==> src/rtl/sb_arbiter_pkg.sv <==
// Shared types and default widths for the single-outstanding fetch/data memory arbiter.
package sb_pkg;

    localparam int unsigned SB_ADDR_W      = 32;
    localparam int unsigned SB_DATA_W      = 32;
    localparam int unsigned SB_RSP_TIMEOUT = 255;

    typedef enum logic [1:0] {
        IDLE,
        REQ,
        WAIT
    } state_e;

    typedef enum logic {
        OWN_IF,
        OWN_D
    } owner_e;

endpackage

==> src/rtl/sb_arbiter_if.sv <==
// Fetch, data and shared memory-port signals; master is the arbiter side, slave the environment.
interface sb_arbiter_if
    import sb_pkg::*;
#(
    parameter int unsigned ADDR_W = SB_ADDR_W,
    parameter int unsigned DATA_W = SB_DATA_W
);
    logic                  if_req;
    logic [ADDR_W-1:0]     if_addr;
    logic                  if_gnt;
    logic                  if_rvalid;
    logic [DATA_W-1:0]     if_rdata;

    logic                  d_req;
    logic                  d_we;
    logic [ADDR_W-1:0]     d_addr;
    logic [DATA_W-1:0]     d_wdata;
    logic [DATA_W/8-1:0]   d_be;
    logic                  d_un_sign;
    logic                  d_gnt;
    logic                  d_rvalid;
    logic [DATA_W-1:0]     d_rdata;

    logic                  m_req;
    logic                  m_we;
    logic [ADDR_W-1:0]     m_addr;
    logic [DATA_W-1:0]     m_wdata;
    logic [DATA_W/8-1:0]   m_be;
    logic                  m_un_sign;
    logic                  m_gnt;
    logic                  m_rvalid;
    logic [DATA_W-1:0]     m_rdata;

    modport master (
        input  if_req, if_addr,
        output if_gnt, if_rvalid, if_rdata,
        input  d_req, d_we, d_addr, d_wdata, d_be, d_un_sign,
        output d_gnt, d_rvalid, d_rdata,
        output m_req, m_we, m_addr, m_wdata, m_be, m_un_sign,
        input  m_gnt, m_rvalid, m_rdata
    );

    modport slave (
        output if_req, if_addr,
        input  if_gnt, if_rvalid, if_rdata,
        output d_req, d_we, d_addr, d_wdata, d_be, d_un_sign,
        input  d_gnt, d_rvalid, d_rdata,
        input  m_req, m_we, m_addr, m_wdata, m_be, m_un_sign,
        output m_gnt, m_rvalid, m_rdata
    );

endinterface

==> src/rtl/sb_arbiter_pick.sv <==
// Combinational winner selection between fetch and data; prefer breaks ties.
module sb_arb_pick
    import sb_pkg::*;
(
    input  logic   if_req,
    input  logic   d_req,
    input  owner_e prefer,
    output logic   valid,
    output owner_e owner
);

    always_comb begin
        valid = if_req | d_req;
        owner = prefer;
        if (d_req && !if_req) begin
            owner = OWN_D;
        end else if (if_req && !d_req) begin
            owner = OWN_IF;
        end
    end

endmodule

==> src/rtl/sb_arbiter.sv <==
// Fetch/data arbiter onto one memory port, one transaction outstanding, with response timeout.
// Define SB_ARB_RR_EN for round-robin tie-breaking; default is fixed data-first priority.
module sb_arbiter
    import sb_pkg::*;
#(
    parameter int unsigned ADDR_W      = SB_ADDR_W,
    parameter int unsigned DATA_W      = SB_DATA_W,
    parameter int unsigned RSP_TIMEOUT = SB_RSP_TIMEOUT
) (
    input  logic         clk,
    input  logic         rst,
    sb_arbiter_if.master bus,
    output logic         err_o
);

    localparam int unsigned BE_W  = DATA_W / 8;
    localparam int unsigned CNT_W = (RSP_TIMEOUT > 1) ? $clog2(RSP_TIMEOUT) : 1;

    state_e              state_q, state_d;
    owner_e              own_q;
    logic [ADDR_W-1:0]   addr_q;
    logic                we_q;
    logic [DATA_W-1:0]   wdata_q;
    logic [BE_W-1:0]     be_q;
    logic                un_sign_q;
    logic [CNT_W-1:0]    cnt_q, cnt_d;

    logic                pick_valid;
    owner_e              pick_owner;
    owner_e              prefer;
    logic                latch;
    logic                timeout;

    sb_arb_pick u_pick (
        .if_req (bus.if_req),
        .d_req  (bus.d_req),
        .prefer (prefer),
        .valid  (pick_valid),
        .owner  (pick_owner)
    );

`ifdef SB_ARB_RR_EN
    owner_e ptr_q;

    // Point at whichever requester was not just granted.
    always_ff @(posedge clk) begin
        if (rst) begin
            ptr_q <= OWN_D;
        end else if (state_q == REQ && bus.m_gnt) begin
            ptr_q <= (own_q == OWN_D) ? OWN_IF : OWN_D;
        end
    end

    assign prefer = ptr_q;
`else
    assign prefer = OWN_D;
`endif

    assign timeout = (RSP_TIMEOUT != 0) && (state_q == WAIT) && !bus.m_rvalid &&
                     (cnt_q == CNT_W'(RSP_TIMEOUT - 1));

    always_comb begin
        state_d = state_q;
        cnt_d   = cnt_q;
        latch   = 1'b0;
        case (state_q)
            IDLE: begin
                if (pick_valid) begin
                    latch   = 1'b1;
                    state_d = REQ;
                end
            end
            REQ: begin
                if (bus.m_gnt) begin
                    state_d = WAIT;
                    cnt_d   = '0;
                end
            end
            WAIT: begin
                if (bus.m_rvalid || timeout) begin
                    state_d = IDLE;
                    cnt_d   = '0;
                end else begin
                    cnt_d = cnt_q + CNT_W'(1);
                end
            end
            default: state_d = IDLE;
        endcase
    end

    always_ff @(posedge clk) begin
        if (rst) begin
            state_q   <= IDLE;
            cnt_q     <= '0;
            own_q     <= OWN_IF;
            addr_q    <= '0;
            we_q      <= 1'b0;
            wdata_q   <= '0;
            be_q      <= '0;
            un_sign_q <= 1'b0;
        end else begin
            state_q <= state_d;
            cnt_q   <= cnt_d;
            if (latch) begin
                own_q <= pick_owner;
                if (pick_owner == OWN_D) begin
                    addr_q    <= bus.d_addr;
                    we_q      <= bus.d_we;
                    wdata_q   <= bus.d_wdata;
                    be_q      <= bus.d_be;
                    un_sign_q <= bus.d_un_sign;
                end else begin
                    addr_q    <= bus.if_addr;
                    we_q      <= 1'b0;
                    wdata_q   <= '0;
                    be_q      <= '1;
                    un_sign_q <= 1'b0;
                end
            end
        end
    end

    // Outputs are gated by rst so a reset cycle in REQ/WAIT shows nothing.
    always_comb begin
        bus.m_req     = 1'b0;
        bus.m_we      = 1'b0;
        bus.m_addr    = '0;
        bus.m_wdata   = '0;
        bus.m_be      = '0;
        bus.m_un_sign = 1'b0;
        bus.if_gnt    = 1'b0;
        bus.if_rvalid = 1'b0;
        bus.if_rdata  = '0;
        bus.d_gnt     = 1'b0;
        bus.d_rvalid  = 1'b0;
        bus.d_rdata   = '0;
        err_o         = 1'b0;
        if (!rst) begin
            if (state_q == REQ) begin
                bus.m_req     = 1'b1;
                bus.m_we      = we_q;
                bus.m_addr    = addr_q;
                bus.m_wdata   = wdata_q;
                bus.m_be      = be_q;
                bus.m_un_sign = un_sign_q;
                if (bus.m_gnt) begin
                    if (own_q == OWN_D) bus.d_gnt = 1'b1;
                    else                bus.if_gnt = 1'b1;
                end
            end
            if (state_q == WAIT && (bus.m_rvalid || timeout)) begin
                err_o = timeout;
                if (own_q == OWN_D) begin
                    bus.d_rvalid = 1'b1;
                    bus.d_rdata  = bus.m_rvalid ? bus.m_rdata : '0;
                end else begin
                    bus.if_rvalid = 1'b1;
                    bus.if_rdata  = bus.m_rvalid ? bus.m_rdata : '0;
                end
            end
        end
    end

endmodule

==> src/flat_wrapper.sv <==
// flat-port wrapper written by rule: the top's interface ports become plain ports
module sb_arbiter_flat import sb_pkg::*;
#(
    parameter int unsigned ADDR_W      = SB_ADDR_W,
    parameter int unsigned DATA_W      = SB_DATA_W,
    parameter int unsigned RSP_TIMEOUT = SB_RSP_TIMEOUT
)
  (clk, rst, err_o, bus_if_req, bus_if_addr, bus_if_gnt, bus_if_rvalid, bus_if_rdata, bus_d_req, bus_d_we, bus_d_addr, bus_d_wdata, bus_d_be, bus_d_un_sign, bus_d_gnt, bus_d_rvalid, bus_d_rdata, bus_m_req, bus_m_we, bus_m_addr, bus_m_wdata, bus_m_be, bus_m_un_sign, bus_m_gnt, bus_m_rvalid, bus_m_rdata);
  sb_arbiter_if #(.ADDR_W(ADDR_W), .DATA_W(DATA_W)) bus_i ();
  input  logic clk;
  input  logic rst;
  output logic err_o;
  input wire logic [$bits(bus_i.if_req)-1:0] bus_if_req;
  input wire logic [$bits(bus_i.if_addr)-1:0] bus_if_addr;
  output wire logic [$bits(bus_i.if_gnt)-1:0] bus_if_gnt;
  output wire logic [$bits(bus_i.if_rvalid)-1:0] bus_if_rvalid;
  output wire logic [$bits(bus_i.if_rdata)-1:0] bus_if_rdata;
  input wire logic [$bits(bus_i.d_req)-1:0] bus_d_req;
  input wire logic [$bits(bus_i.d_we)-1:0] bus_d_we;
  input wire logic [$bits(bus_i.d_addr)-1:0] bus_d_addr;
  input wire logic [$bits(bus_i.d_wdata)-1:0] bus_d_wdata;
  input wire logic [$bits(bus_i.d_be)-1:0] bus_d_be;
  input wire logic [$bits(bus_i.d_un_sign)-1:0] bus_d_un_sign;
  output wire logic [$bits(bus_i.d_gnt)-1:0] bus_d_gnt;
  output wire logic [$bits(bus_i.d_rvalid)-1:0] bus_d_rvalid;
  output wire logic [$bits(bus_i.d_rdata)-1:0] bus_d_rdata;
  output wire logic [$bits(bus_i.m_req)-1:0] bus_m_req;
  output wire logic [$bits(bus_i.m_we)-1:0] bus_m_we;
  output wire logic [$bits(bus_i.m_addr)-1:0] bus_m_addr;
  output wire logic [$bits(bus_i.m_wdata)-1:0] bus_m_wdata;
  output wire logic [$bits(bus_i.m_be)-1:0] bus_m_be;
  output wire logic [$bits(bus_i.m_un_sign)-1:0] bus_m_un_sign;
  input wire logic [$bits(bus_i.m_gnt)-1:0] bus_m_gnt;
  input wire logic [$bits(bus_i.m_rvalid)-1:0] bus_m_rvalid;
  input wire logic [$bits(bus_i.m_rdata)-1:0] bus_m_rdata;
  assign bus_i.if_req = bus_if_req;
  assign bus_i.if_addr = bus_if_addr;
  assign bus_if_gnt = bus_i.if_gnt;
  assign bus_if_rvalid = bus_i.if_rvalid;
  assign bus_if_rdata = bus_i.if_rdata;
  assign bus_i.d_req = bus_d_req;
  assign bus_i.d_we = bus_d_we;
  assign bus_i.d_addr = bus_d_addr;
  assign bus_i.d_wdata = bus_d_wdata;
  assign bus_i.d_be = bus_d_be;
  assign bus_i.d_un_sign = bus_d_un_sign;
  assign bus_d_gnt = bus_i.d_gnt;
  assign bus_d_rvalid = bus_i.d_rvalid;
  assign bus_d_rdata = bus_i.d_rdata;
  assign bus_m_req = bus_i.m_req;
  assign bus_m_we = bus_i.m_we;
  assign bus_m_addr = bus_i.m_addr;
  assign bus_m_wdata = bus_i.m_wdata;
  assign bus_m_be = bus_i.m_be;
  assign bus_m_un_sign = bus_i.m_un_sign;
  assign bus_i.m_gnt = bus_m_gnt;
  assign bus_i.m_rvalid = bus_m_rvalid;
  assign bus_i.m_rdata = bus_m_rdata;
  sb_arbiter #(.ADDR_W(ADDR_W), .DATA_W(DATA_W), .RSP_TIMEOUT(RSP_TIMEOUT)) u_core (.clk(clk), .rst(rst), .bus(bus_i), .err_o(err_o));
endmodule
==> config.mk <==
export PLATFORM = ihp-sg13g2
export DESIGN_NAME = sb_arbiter_flat
export DESIGN_NICKNAME = d
export VERILOG_FILES = /design/src/rtl/sb_arbiter_pkg.sv /design/src/rtl/sb_arbiter_if.sv /design/src/rtl/sb_arbiter_pick.sv /design/src/rtl/sb_arbiter.sv /design/src/flat_wrapper.sv
export SDC_FILE = /design/constraint.sdc
export NUM_CORES = 1
export LEC_CHECK = 0
export BUFFER_PORTS_ARGS = -buffer_cell sg13g2_buf_2
export CORE_MARGIN = 20
export CORE_UTILIZATION = 51
export CTS_CLUSTER_SIZE = 8
export DETAILED_ROUTE_END_ITERATION = 10
export HOLD_SLACK_MARGIN = 0.1
export PLACE_DENSITY = 0.95
export SYNTH_ARGS = -nofsm -noshare
export SYNTH_HDL_FRONTEND = slang
export SYNTH_SLANG_ARGS = --single-unit
==> constraint.sdc <==
create_clock -name clk -period 3.6 [get_ports clk]
set_input_delay 1.08 -clock clk [delete_from_list [all_inputs] [get_ports clk]]
set_output_delay 1.08 -clock clk [all_outputs]
set_load 0.02 [all_outputs]
==> results by group, run 1 <==
Drt
  • Number of nets with antenna violations after detailed routing: 0
  • Detailed-route via count: 4822
  • Detailed-route DRC error count: 0
  • Via-to-Cell Ratio: 5.124
  • Iter 0 DRT Violations: 204
  • Routed wire length: 24.42 mm
  • Detailed-route wire length per cell: 25.95 um
  • Pre-antenna DRT Iters: 4

Placed design
  • Port Buffers: 279
  • Detailed placement HPWL: 20.66 mm
  • Routability cong.: 0.6407

Clock network
  • CTS buffer count: 17
  • CTS clk-pin slew, worst paths: 0.03 ns
  • Cell at the root of the clock tree: sg13g2_buf_4
  • TritonCTS Sinks: 81
  • Quantity of hold-fixing buffers added after cts: 0
  • CTS tree: done
  • H-tree levels: 4
  • Clock buffer depth: 2
  • Post-CTS sizing: 0
  • Buffer count from post-CTS setup fixing: 0
  • Source-to-sink clock delay at the later pin of the worst-skew pair: 0.33 ns

Run
  • Max Cap Viol: 0

Timing
  • Maximum frequency from static timing analysis: 0.3219 GHz
  • Setup tns final: 0 ns
  • Worst slew pin tran: 0.3318 ns
  • Final critical path time including I/O delays and setup: 3.107 ns
  • Number of hold-slack violations in the final timing report: 0
  • Unrepaired setup endpoints after global routing: no
  • Worst slew margin: 86.77%
  • Total setup violations reported at the end of the flow: 0
  • Skew final: 0.003858 ns
  • Number of max-slew violations in the final report: 0
  • Final worst path period share: 86.29%
  • Number of max-fanout violations in the final report: 1

Layout
  • Fraction of final layout cells sized beyond drive strength 1: 31.88%
  • Area added between synthesis and finish: 40.99%
  • # diodes: 0
  • Number of nets at the end of the flow: 1068

Run status
  • Outcome: finished with violations
  • Violations in the final reports: fanout limit

Die
  • Floorplan die area: 28540 sq um
  • I/O pin cnt: 280
  • Height of the die: 169.0 um
  • Placeable core area: 16050 sq um
  • Tapcell count: 0
  • Effective utilization at floorplan: 52.85%
  • Standard-cell row count: 33
  • Die width: 169.0 um

Power
  • Leakage power figure: 338.2 nW
  • Ratio of total power to cell area: 182.8 nW/um^2
  • Share of total power in combinational logic: 12.1%
  • Sequential Power Share: 60.6%
  • P_sw: 0.4190 mW
  • Switching power as a share of total power: 19.18%
  • Design Power: 2.185 mW
  • Worst supply voltage drop on vdd: 3.119 mV
  • Share of power burned in the clock network: 27.2%
  • Internal Dissipation: 1.766 mW

GRT
  • Vias in the first global route: 4976
  • Metal2 capacity usage during global routing: 27.20%
  • Sum of overflow across all layers after global routing: 0
  • GR Metal3 Demand/Resource: 19.01%
  • Antenna violations before repair: 0
  • First-pass GRT wire length: 35.98 mm
  • Global Route Metal4 Usage: 0.1606%
  • Maximum number of pins on one net before global-route repair: 17
  • Most crowded layer after global routing: Metal2
  • All-layer global routing usage: 11.35%

Logic synthesis
  • Mux contribution to synthesized area: 7.061%
  • Share of the synthesized area in compound gates (AO/OA/AOI/OAI): 7.496%
  • Top area cells in the synthesized netlist: sg13g2_dfrbpq_1 (47%), sg13g2_and2_1 (15%), sg13g2_nor2_1 (8.9%), sg13g2_mux2_1 (7.1%), sg13g2_a22oi_1 (4.4%)
  • Fraction of the yosys area taken by sequential cells: 46.80%
  • Post-synthesis share of cell area spent on and, or, nand and nor gates: 31.31%
  • Warning count from the yosys run: 1
  • Dominant combinational cell family by area after synthesis: simple AND/OR/NAND/NOR gates
  • Most instantiated cells after synthesis: sg13g2_and2_1 (136), sg13g2_nor2_1 (104), sg13g2_dfrbpq_1 (81)
  • Portion of synthesized cell area occupied by the leading cell type: 46.80%
  • Synthesized-area fraction occupied by xor and xnor cells: 0%
  • Biggest area consumer among synthesized cells: sg13g2_dfrbpq_1
  • Distinct cell type count after synthesis: 29
  • Cell with the most instances after synthesis: sg13g2_and2_1
  • Synth Instances: 540
  • Total of flip-flops plus latches after synthesis: 81
  • Syn_area_per_cell: 15.70 sq um
  • Synthesized area: 8481 sq um
  • Ys flop type: sg13g2_dfrbpq_1

Critical path
  • Required time of the critical path: 2.52 ns
  • Launch instance of the worst register-to-register path: u_core.state_q[1]
  • Top fanout value on the critical path: 8
  • Arrival @ worst endpoint: 2.03 ns
  • Endpoint type of the worst setup path: primary output
  • Reg2Reg Setup Slack: 2.11 ns
  • Startpoint kind of the worst setup timing path: input pin
  • Number of cells on the worst reg-to-reg path: 6
  • Endpoint of the worst register-to-register path: u_core.be_q[1]
  • Startpoint-to-endpoint class of the critical path: input pin to primary output

Hold path
  • Min-delay worst type: flop to flop
  • Hold Path Origin: u_core.be_q[0]
  • Depth of the worst hold-timing path: 2
  • Worst hold endpoint: u_core.be_q[0]
cells in the final DEF (no fill, tap or decap):
cell and n:
sg13g2_nand2b_1 6, sg13g2_nor2_1 104, sg13g2_mux2_1 33, sg13g2_tiehi 81, sg13g2_or3_1 3, sg13g2_nand2_1 5
sg13g2_a21oi_1 4, sg13g2_or2_1 1, sg13g2_and4_1 1, sg13g2_buf_1 58, sg13g2_buf_8 16, sg13g2_a221oi_1 11
sg13g2_dfrbpq_1 81, sg13g2_nor2b_1 1, sg13g2_a21o_1 2, sg13g2_nand3_1 3, sg13g2_buf_2 280, sg13g2_buf_4 1
sg13g2_nand4_1 1, sg13g2_nor4_2 2, sg13g2_nor3_1 34, sg13g2_and2_1 136, sg13g2_a22oi_1 34, sg13g2_nand3b_1 3
sg13g2_and3_1 4, sg13g2_nor4_1 1, sg13g2_o21ai_1 5, sg13g2_inv_1 29, sg13g2_nand2b_2 1
through the flow:
step | hold slack (ns) | instance area [sq um] | cells | worst slack, ns | utilization, %
after floorplan | 0.2805 | 9061 | 620 | 0.7603 | -
after global placement | 0.2957 | 11480 | 909 | 0.5654 | 71.56
after detailed placement | 0.2996 | 11480 | 909 | 0.5091 | 71.56
after CTS | 0.3105 | 11960 | 941 | 0.4970 | 74.51
after global routing | 0.3227 | 11960 | 941 | 0.3929 | 74.51
final | 0.3081 | 11960 | 941 | 0.4934 | 74.51
worst max-delay path by stage:
stage,from,to,slack [ns],cells after the start
finish,rst,bus_m_addr[18],0.49,7
floorplan,rst,bus_d_rdata[10],0.76,4
global placement,bus_m_rvalid,bus_d_rdata[29],0.57,6
global route,rst,bus_m_addr[16],0.39,7
detailed placement,rst,bus_m_addr[18],0.51,7
CTS,rst,bus_m_addr[18],0.50,7
area by class of cell:
cell class / instances / area [sq um]
Fill cell: 738 / 4090
Sequential cell: 81 / 3968
Multi-Input combinational cell: 395 / 3890
Timing Repair Buffer: 338 / 2961
Tie cell: 81 / 587.9
Clock buffer: 17 / 391.9
Clock inverter: 15 / 81.65
Inverter: 14 / 76.20
flip-flops by register name, indices dropped and copies added (netlist names):
signal and flops:
u_core.cnt_q 8, u_core.wdata_q 32, u_core.be_q 4, u_core.un_sign_q 1, u_core.addr_q 32, u_core.state_q 2
u_core.own_q 1, u_core.we_q 1
kinds of logic (layout without fill, tap and decap cells):
kind of cell | count (synthesis) | count (layout)
simple gates | 306 | 306
flops | 81 | 81
buf+inv | 63 | 384
compound gates | 56 | 56
mux | 33 | 33
other cells | 1 | 81
per-layer routing:
| layer | routed length (um) | vias to the layer above |
|---|---|---|
| Metal5 | 0 | - |
| Metal4 | 514 | 0 |
| Metal3 | 11990 | 98 |
| Metal2 | 11910 | 2162 |
| Metal1 | - | 2562 |
power by group through the flow:
| stage | logic, mW | clock network, mW | registers, mW |
|---|---|---|---|
| after global routing | 0.294 | 0.642 | 1.33 |
| after detailed placement | 0.260 | 0 | 1.34 |
| after CTS | 0.262 | 0.606 | 1.33 |
| after floorplan | 0.162 | 0 | 1.33 |
| after global placement | 0.250 | 0 | 1.34 |
| final | 0.265 | 0.595 | 1.32 |
worst max-delay path: stages:
cell and delay (ns):
sg13g2_buf_2 0.08, sg13g2_nor3_1 0.15, sg13g2_buf_1 0.19, sg13g2_buf_2 0.14, sg13g2_buf_1 0.16, sg13g2_and2_1 0.13
sg13g2_buf_2 0.10
Power figures use the tool's default switching activity.
==> run 2, diff against run 1 <==
--- a/config.mk
+++ b/config.mk
@@ -7,11 +7,12 @@
 export LEC_CHECK = 0
 export BUFFER_PORTS_ARGS = -buffer_cell sg13g2_buf_2
 export CORE_MARGIN = 20
-export CORE_UTILIZATION = 51
+export CORE_UTILIZATION = 43
 export CTS_CLUSTER_SIZE = 8
 export DETAILED_ROUTE_END_ITERATION = 10
 export HOLD_SLACK_MARGIN = 0.1
-export PLACE_DENSITY = 0.95
+export MAX_ROUTING_LAYER = Metal4
+export PLACE_DENSITY = 0.91
 export SYNTH_ARGS = -nofsm -noshare
 export SYNTH_HDL_FRONTEND = slang
 export SYNTH_SLANG_ARGS = --single-unit
==> constraint.sdc (replaced) <==
create_clock -name clk -period 2.6 [get_ports clk]
set_input_delay 0.78 -clock clk [delete_from_list [all_inputs] [get_ports clk]]
set_output_delay 0.78 -clock clk [all_outputs]
set_load 0.02 [all_outputs]
==> run 2 against run 1 <==
  * Sequential share of layout area is 1.1 points lower
  * Die area is 14% higher
  * Global-route usage is 2.1 points higher
  * Critical endpoint is now bus_if_rdata[23]
  * The flow still finishes with violations (fanout limit)
  * Sequential cell count stayed put
  * Count of clock-buffer cells in the layout stayed put
  * Cell area is 3.5% higher
==> results by group, run 2 (synthesis results as in run 1) <==
Die
  • Floorplan die area: 32560 sq um (was 28540 sq um)
  • Placeable core area: 19070 sq um (was 16050 sq um)
  • Standard-cell row count: 36 (was 33)
  • Tapcell count: 0 (unchanged)
  • Effective utilization at floorplan: 44.46% (was 52.85%)
  • I/O pin cnt: 280 (unchanged)
  • Height of the die: 180.4 um (was 169.0 um)
  • Die width: 180.4 um (was 169.0 um)

Clock network
  • H-tree levels: 4 (unchanged)
  • CTS clk-pin slew, worst paths: 0.03 ns (about the same)
  • TritonCTS Sinks: 81 (unchanged)
  • Quantity of hold-fixing buffers added after cts: 0 (unchanged)
  • Cell at the root of the clock tree: sg13g2_buf_8 (was sg13g2_buf_4)
  • CTS buffer count: 17 (unchanged)
  • Buffer count from post-CTS setup fixing: 0 (unchanged)
  • Clock buffer depth: 2 (unchanged)
  • CTS tree: done (unchanged)
  • Source-to-sink clock delay at the later pin of the worst-skew pair: 0.30 ns (was 0.33 ns)
  • Post-CTS sizing: 0 (unchanged)

Placed design
  • Detailed placement HPWL: 20.20 mm (was 20.66 mm)
  • Port Buffers: 279 (unchanged)
  • Routability cong.: 0.8129 (was 0.6407)

Drt
  • Detailed-route DRC error count: 0 (unchanged)
  • Detailed-route via count: 4721 (was 4822)
  • Detailed-route wire length per cell: 25.29 um (was 25.95 um)
  • Pre-antenna DRT Iters: 4 (unchanged)
  • Iter 0 DRT Violations: 215 (was 204)
  • Number of nets with antenna violations after detailed routing: 0 (unchanged)
  • Via-to-Cell Ratio: 4.990 (was 5.124)
  • Routed wire length: 23.93 mm (was 24.42 mm)

GRT
  • Vias in the first global route: 4951 (was 4976)
  • All-layer global routing usage: 13.49% (was 11.35%)
  • Antenna violations before repair: 0 (unchanged)
  • Sum of overflow across all layers after global routing: 0 (unchanged)
  • Maximum number of pins on one net before global-route repair: 17 (unchanged)
  • First-pass GRT wire length: 35.58 mm (was 35.98 mm)

Timing
  • Number of hold-slack violations in the final timing report: 0 (unchanged)
  • Skew final: 0.005390 ns (was 0.003858 ns)
  • Unrepaired setup endpoints after global routing: no (unchanged)
  • Worst slew pin tran: 0.3548 ns (was 0.3318 ns)
  • Total setup violations reported at the end of the flow: 0 (unchanged)
  • Number of max-slew violations in the final report: 0 (unchanged)
  • Number of max-fanout violations in the final report: 1 (unchanged)
  • Final critical path time including I/O delays and setup: 2.443 ns
  • Final worst path period share: 93.96%
  • Worst slew margin: 85.85% (was 86.77%)
  • Maximum frequency from static timing analysis: 0.4094 GHz
  • Setup tns final: 0 ns (unchanged)

Power
  • Ratio of total power to cell area: 286.9 nW/um^2 (was 182.8 nW/um^2)
  • Worst supply voltage drop on vdd: 5.391 mV (was 3.119 mV)
  • Leakage power figure: 498.0 nW (was 338.2 nW)

Layout
  • Post-layout utilization of the core: 64.91% (was 74.51%)
  • Number of nets at the end of the flow: 1073 (was 1068)
  • Most common cell after layout, fill and taps aside: sg13g2_buf_2 (unchanged)
  • Fraction of final layout cells sized beyond drive strength 1: 32.24% (was 31.88%)
  • Top library cells by usage in the layout, fill and taps aside: sg13g2_buf_2 (283), sg13g2_and2_1 (136), sg13g2_nor2_1 (104), sg13g2_dfrbpq_1 (81), sg13g2_tiehi (81) (was sg13g2_buf_2 (280), sg13g2_and2_1 (136), sg13g2_nor2_1 (104), sg13g2_dfrbpq_1 (81), sg13g2_tiehi (81))
  • Area added between synthesis and finish: 45.98% (was 40.99%)
  • Largest registers in the final layout: u_core.addr_q x32, u_core.wdata_q x32, u_core.cnt_q x8 (unchanged)
  • # diodes: 0 (unchanged)

Run
  • Max Cap Viol: 0 (unchanged)

Run status
  • Violations in the final reports: fanout limit (unchanged)
  • Outcome: finished with violations (unchanged)

Critical path
  • Startpoint kind of the worst setup timing path: input pin (unchanged)
  • Startpoint-to-endpoint class of the critical path: input pin to primary output (unchanged)
  • Top fanout value on the critical path: 8 (unchanged)
  • Required time of the critical path: 1.82 ns (was 2.52 ns)
  • Endpoint type of the worst setup path: primary output (unchanged)
  • Arrival @ worst endpoint: 1.66 ns (was 2.03 ns)

Hold path
  • Min-delay worst type: flop to flop (unchanged)
## run 2: critical path: stages
cell	delay [ns]
sg13g2_buf_2	0.06
sg13g2_inv_1	0.06
sg13g2_nor4_2	0.30
sg13g2_buf_1	0.23
sg13g2_and2_1	0.13
sg13g2_buf_2	0.10
## run 2: metrics by stage
step / std cells / area (sq um) / worst slack, ns / power [mW] / hold WS, ns
final: 946 / 12380 / 0.1571 / 3.551 / 0.3065
after global routing: 946 / 12380 / 0.09168 / 3.675 / 0.3253
after CTS: 946 / 12380 / 0.1821 / 3.578 / 0.3106
after detailed placement: 914 / 11550 / 0.1849 / 2.216 / 0.2962
after global placement: 914 / 11550 / 0.1975 / 2.204 / 0.2941
after floorplan: 620 / 9061 / 0.3603 / 2.060 / 0.2805
## run 2: path summary, 6_finish.rpt
check	start	end	cells past startpoint	slack, ns
max	bus_m_rvalid	bus_if_rdata[23]	6	0.16
min	u_core.be_q[0]	u_core.be_q[0]	2	0.31
max reg2reg	u_core.state_q[1]	u_core.addr_q[15]	6	1.26
min reg2reg	u_core.be_q[0]	u_core.be_q[0]	2	0.31
## run 2: where the power goes
group	switching [mW]	total (mW)	internal (mW)
logic	0.201	0.370	0.169
clock network	0.408	1.34	0.937
registers	0.0333	1.84	1.80
## run 2: cell type report
class | count | area, sq um
flip-flops and latches | 81 | 3968
inverters | 14 | 76.20
fillers | 1011 | 6693
clock inverters | 15 | 81.65
clock buffers | 17 | 749.3
repair buffers | 343 | 3026
multi-input cells | 395 | 3890
tie cells | 81 | 587.9
## run 2: per-layer routing
layer	GRT usage, %	vias up	wire (um)
Metal5	-	-	0
Metal4	0	0	239
Metal3	15.72	42	11050
Metal2	24.06	2106	12640
Metal1	-	2573	-
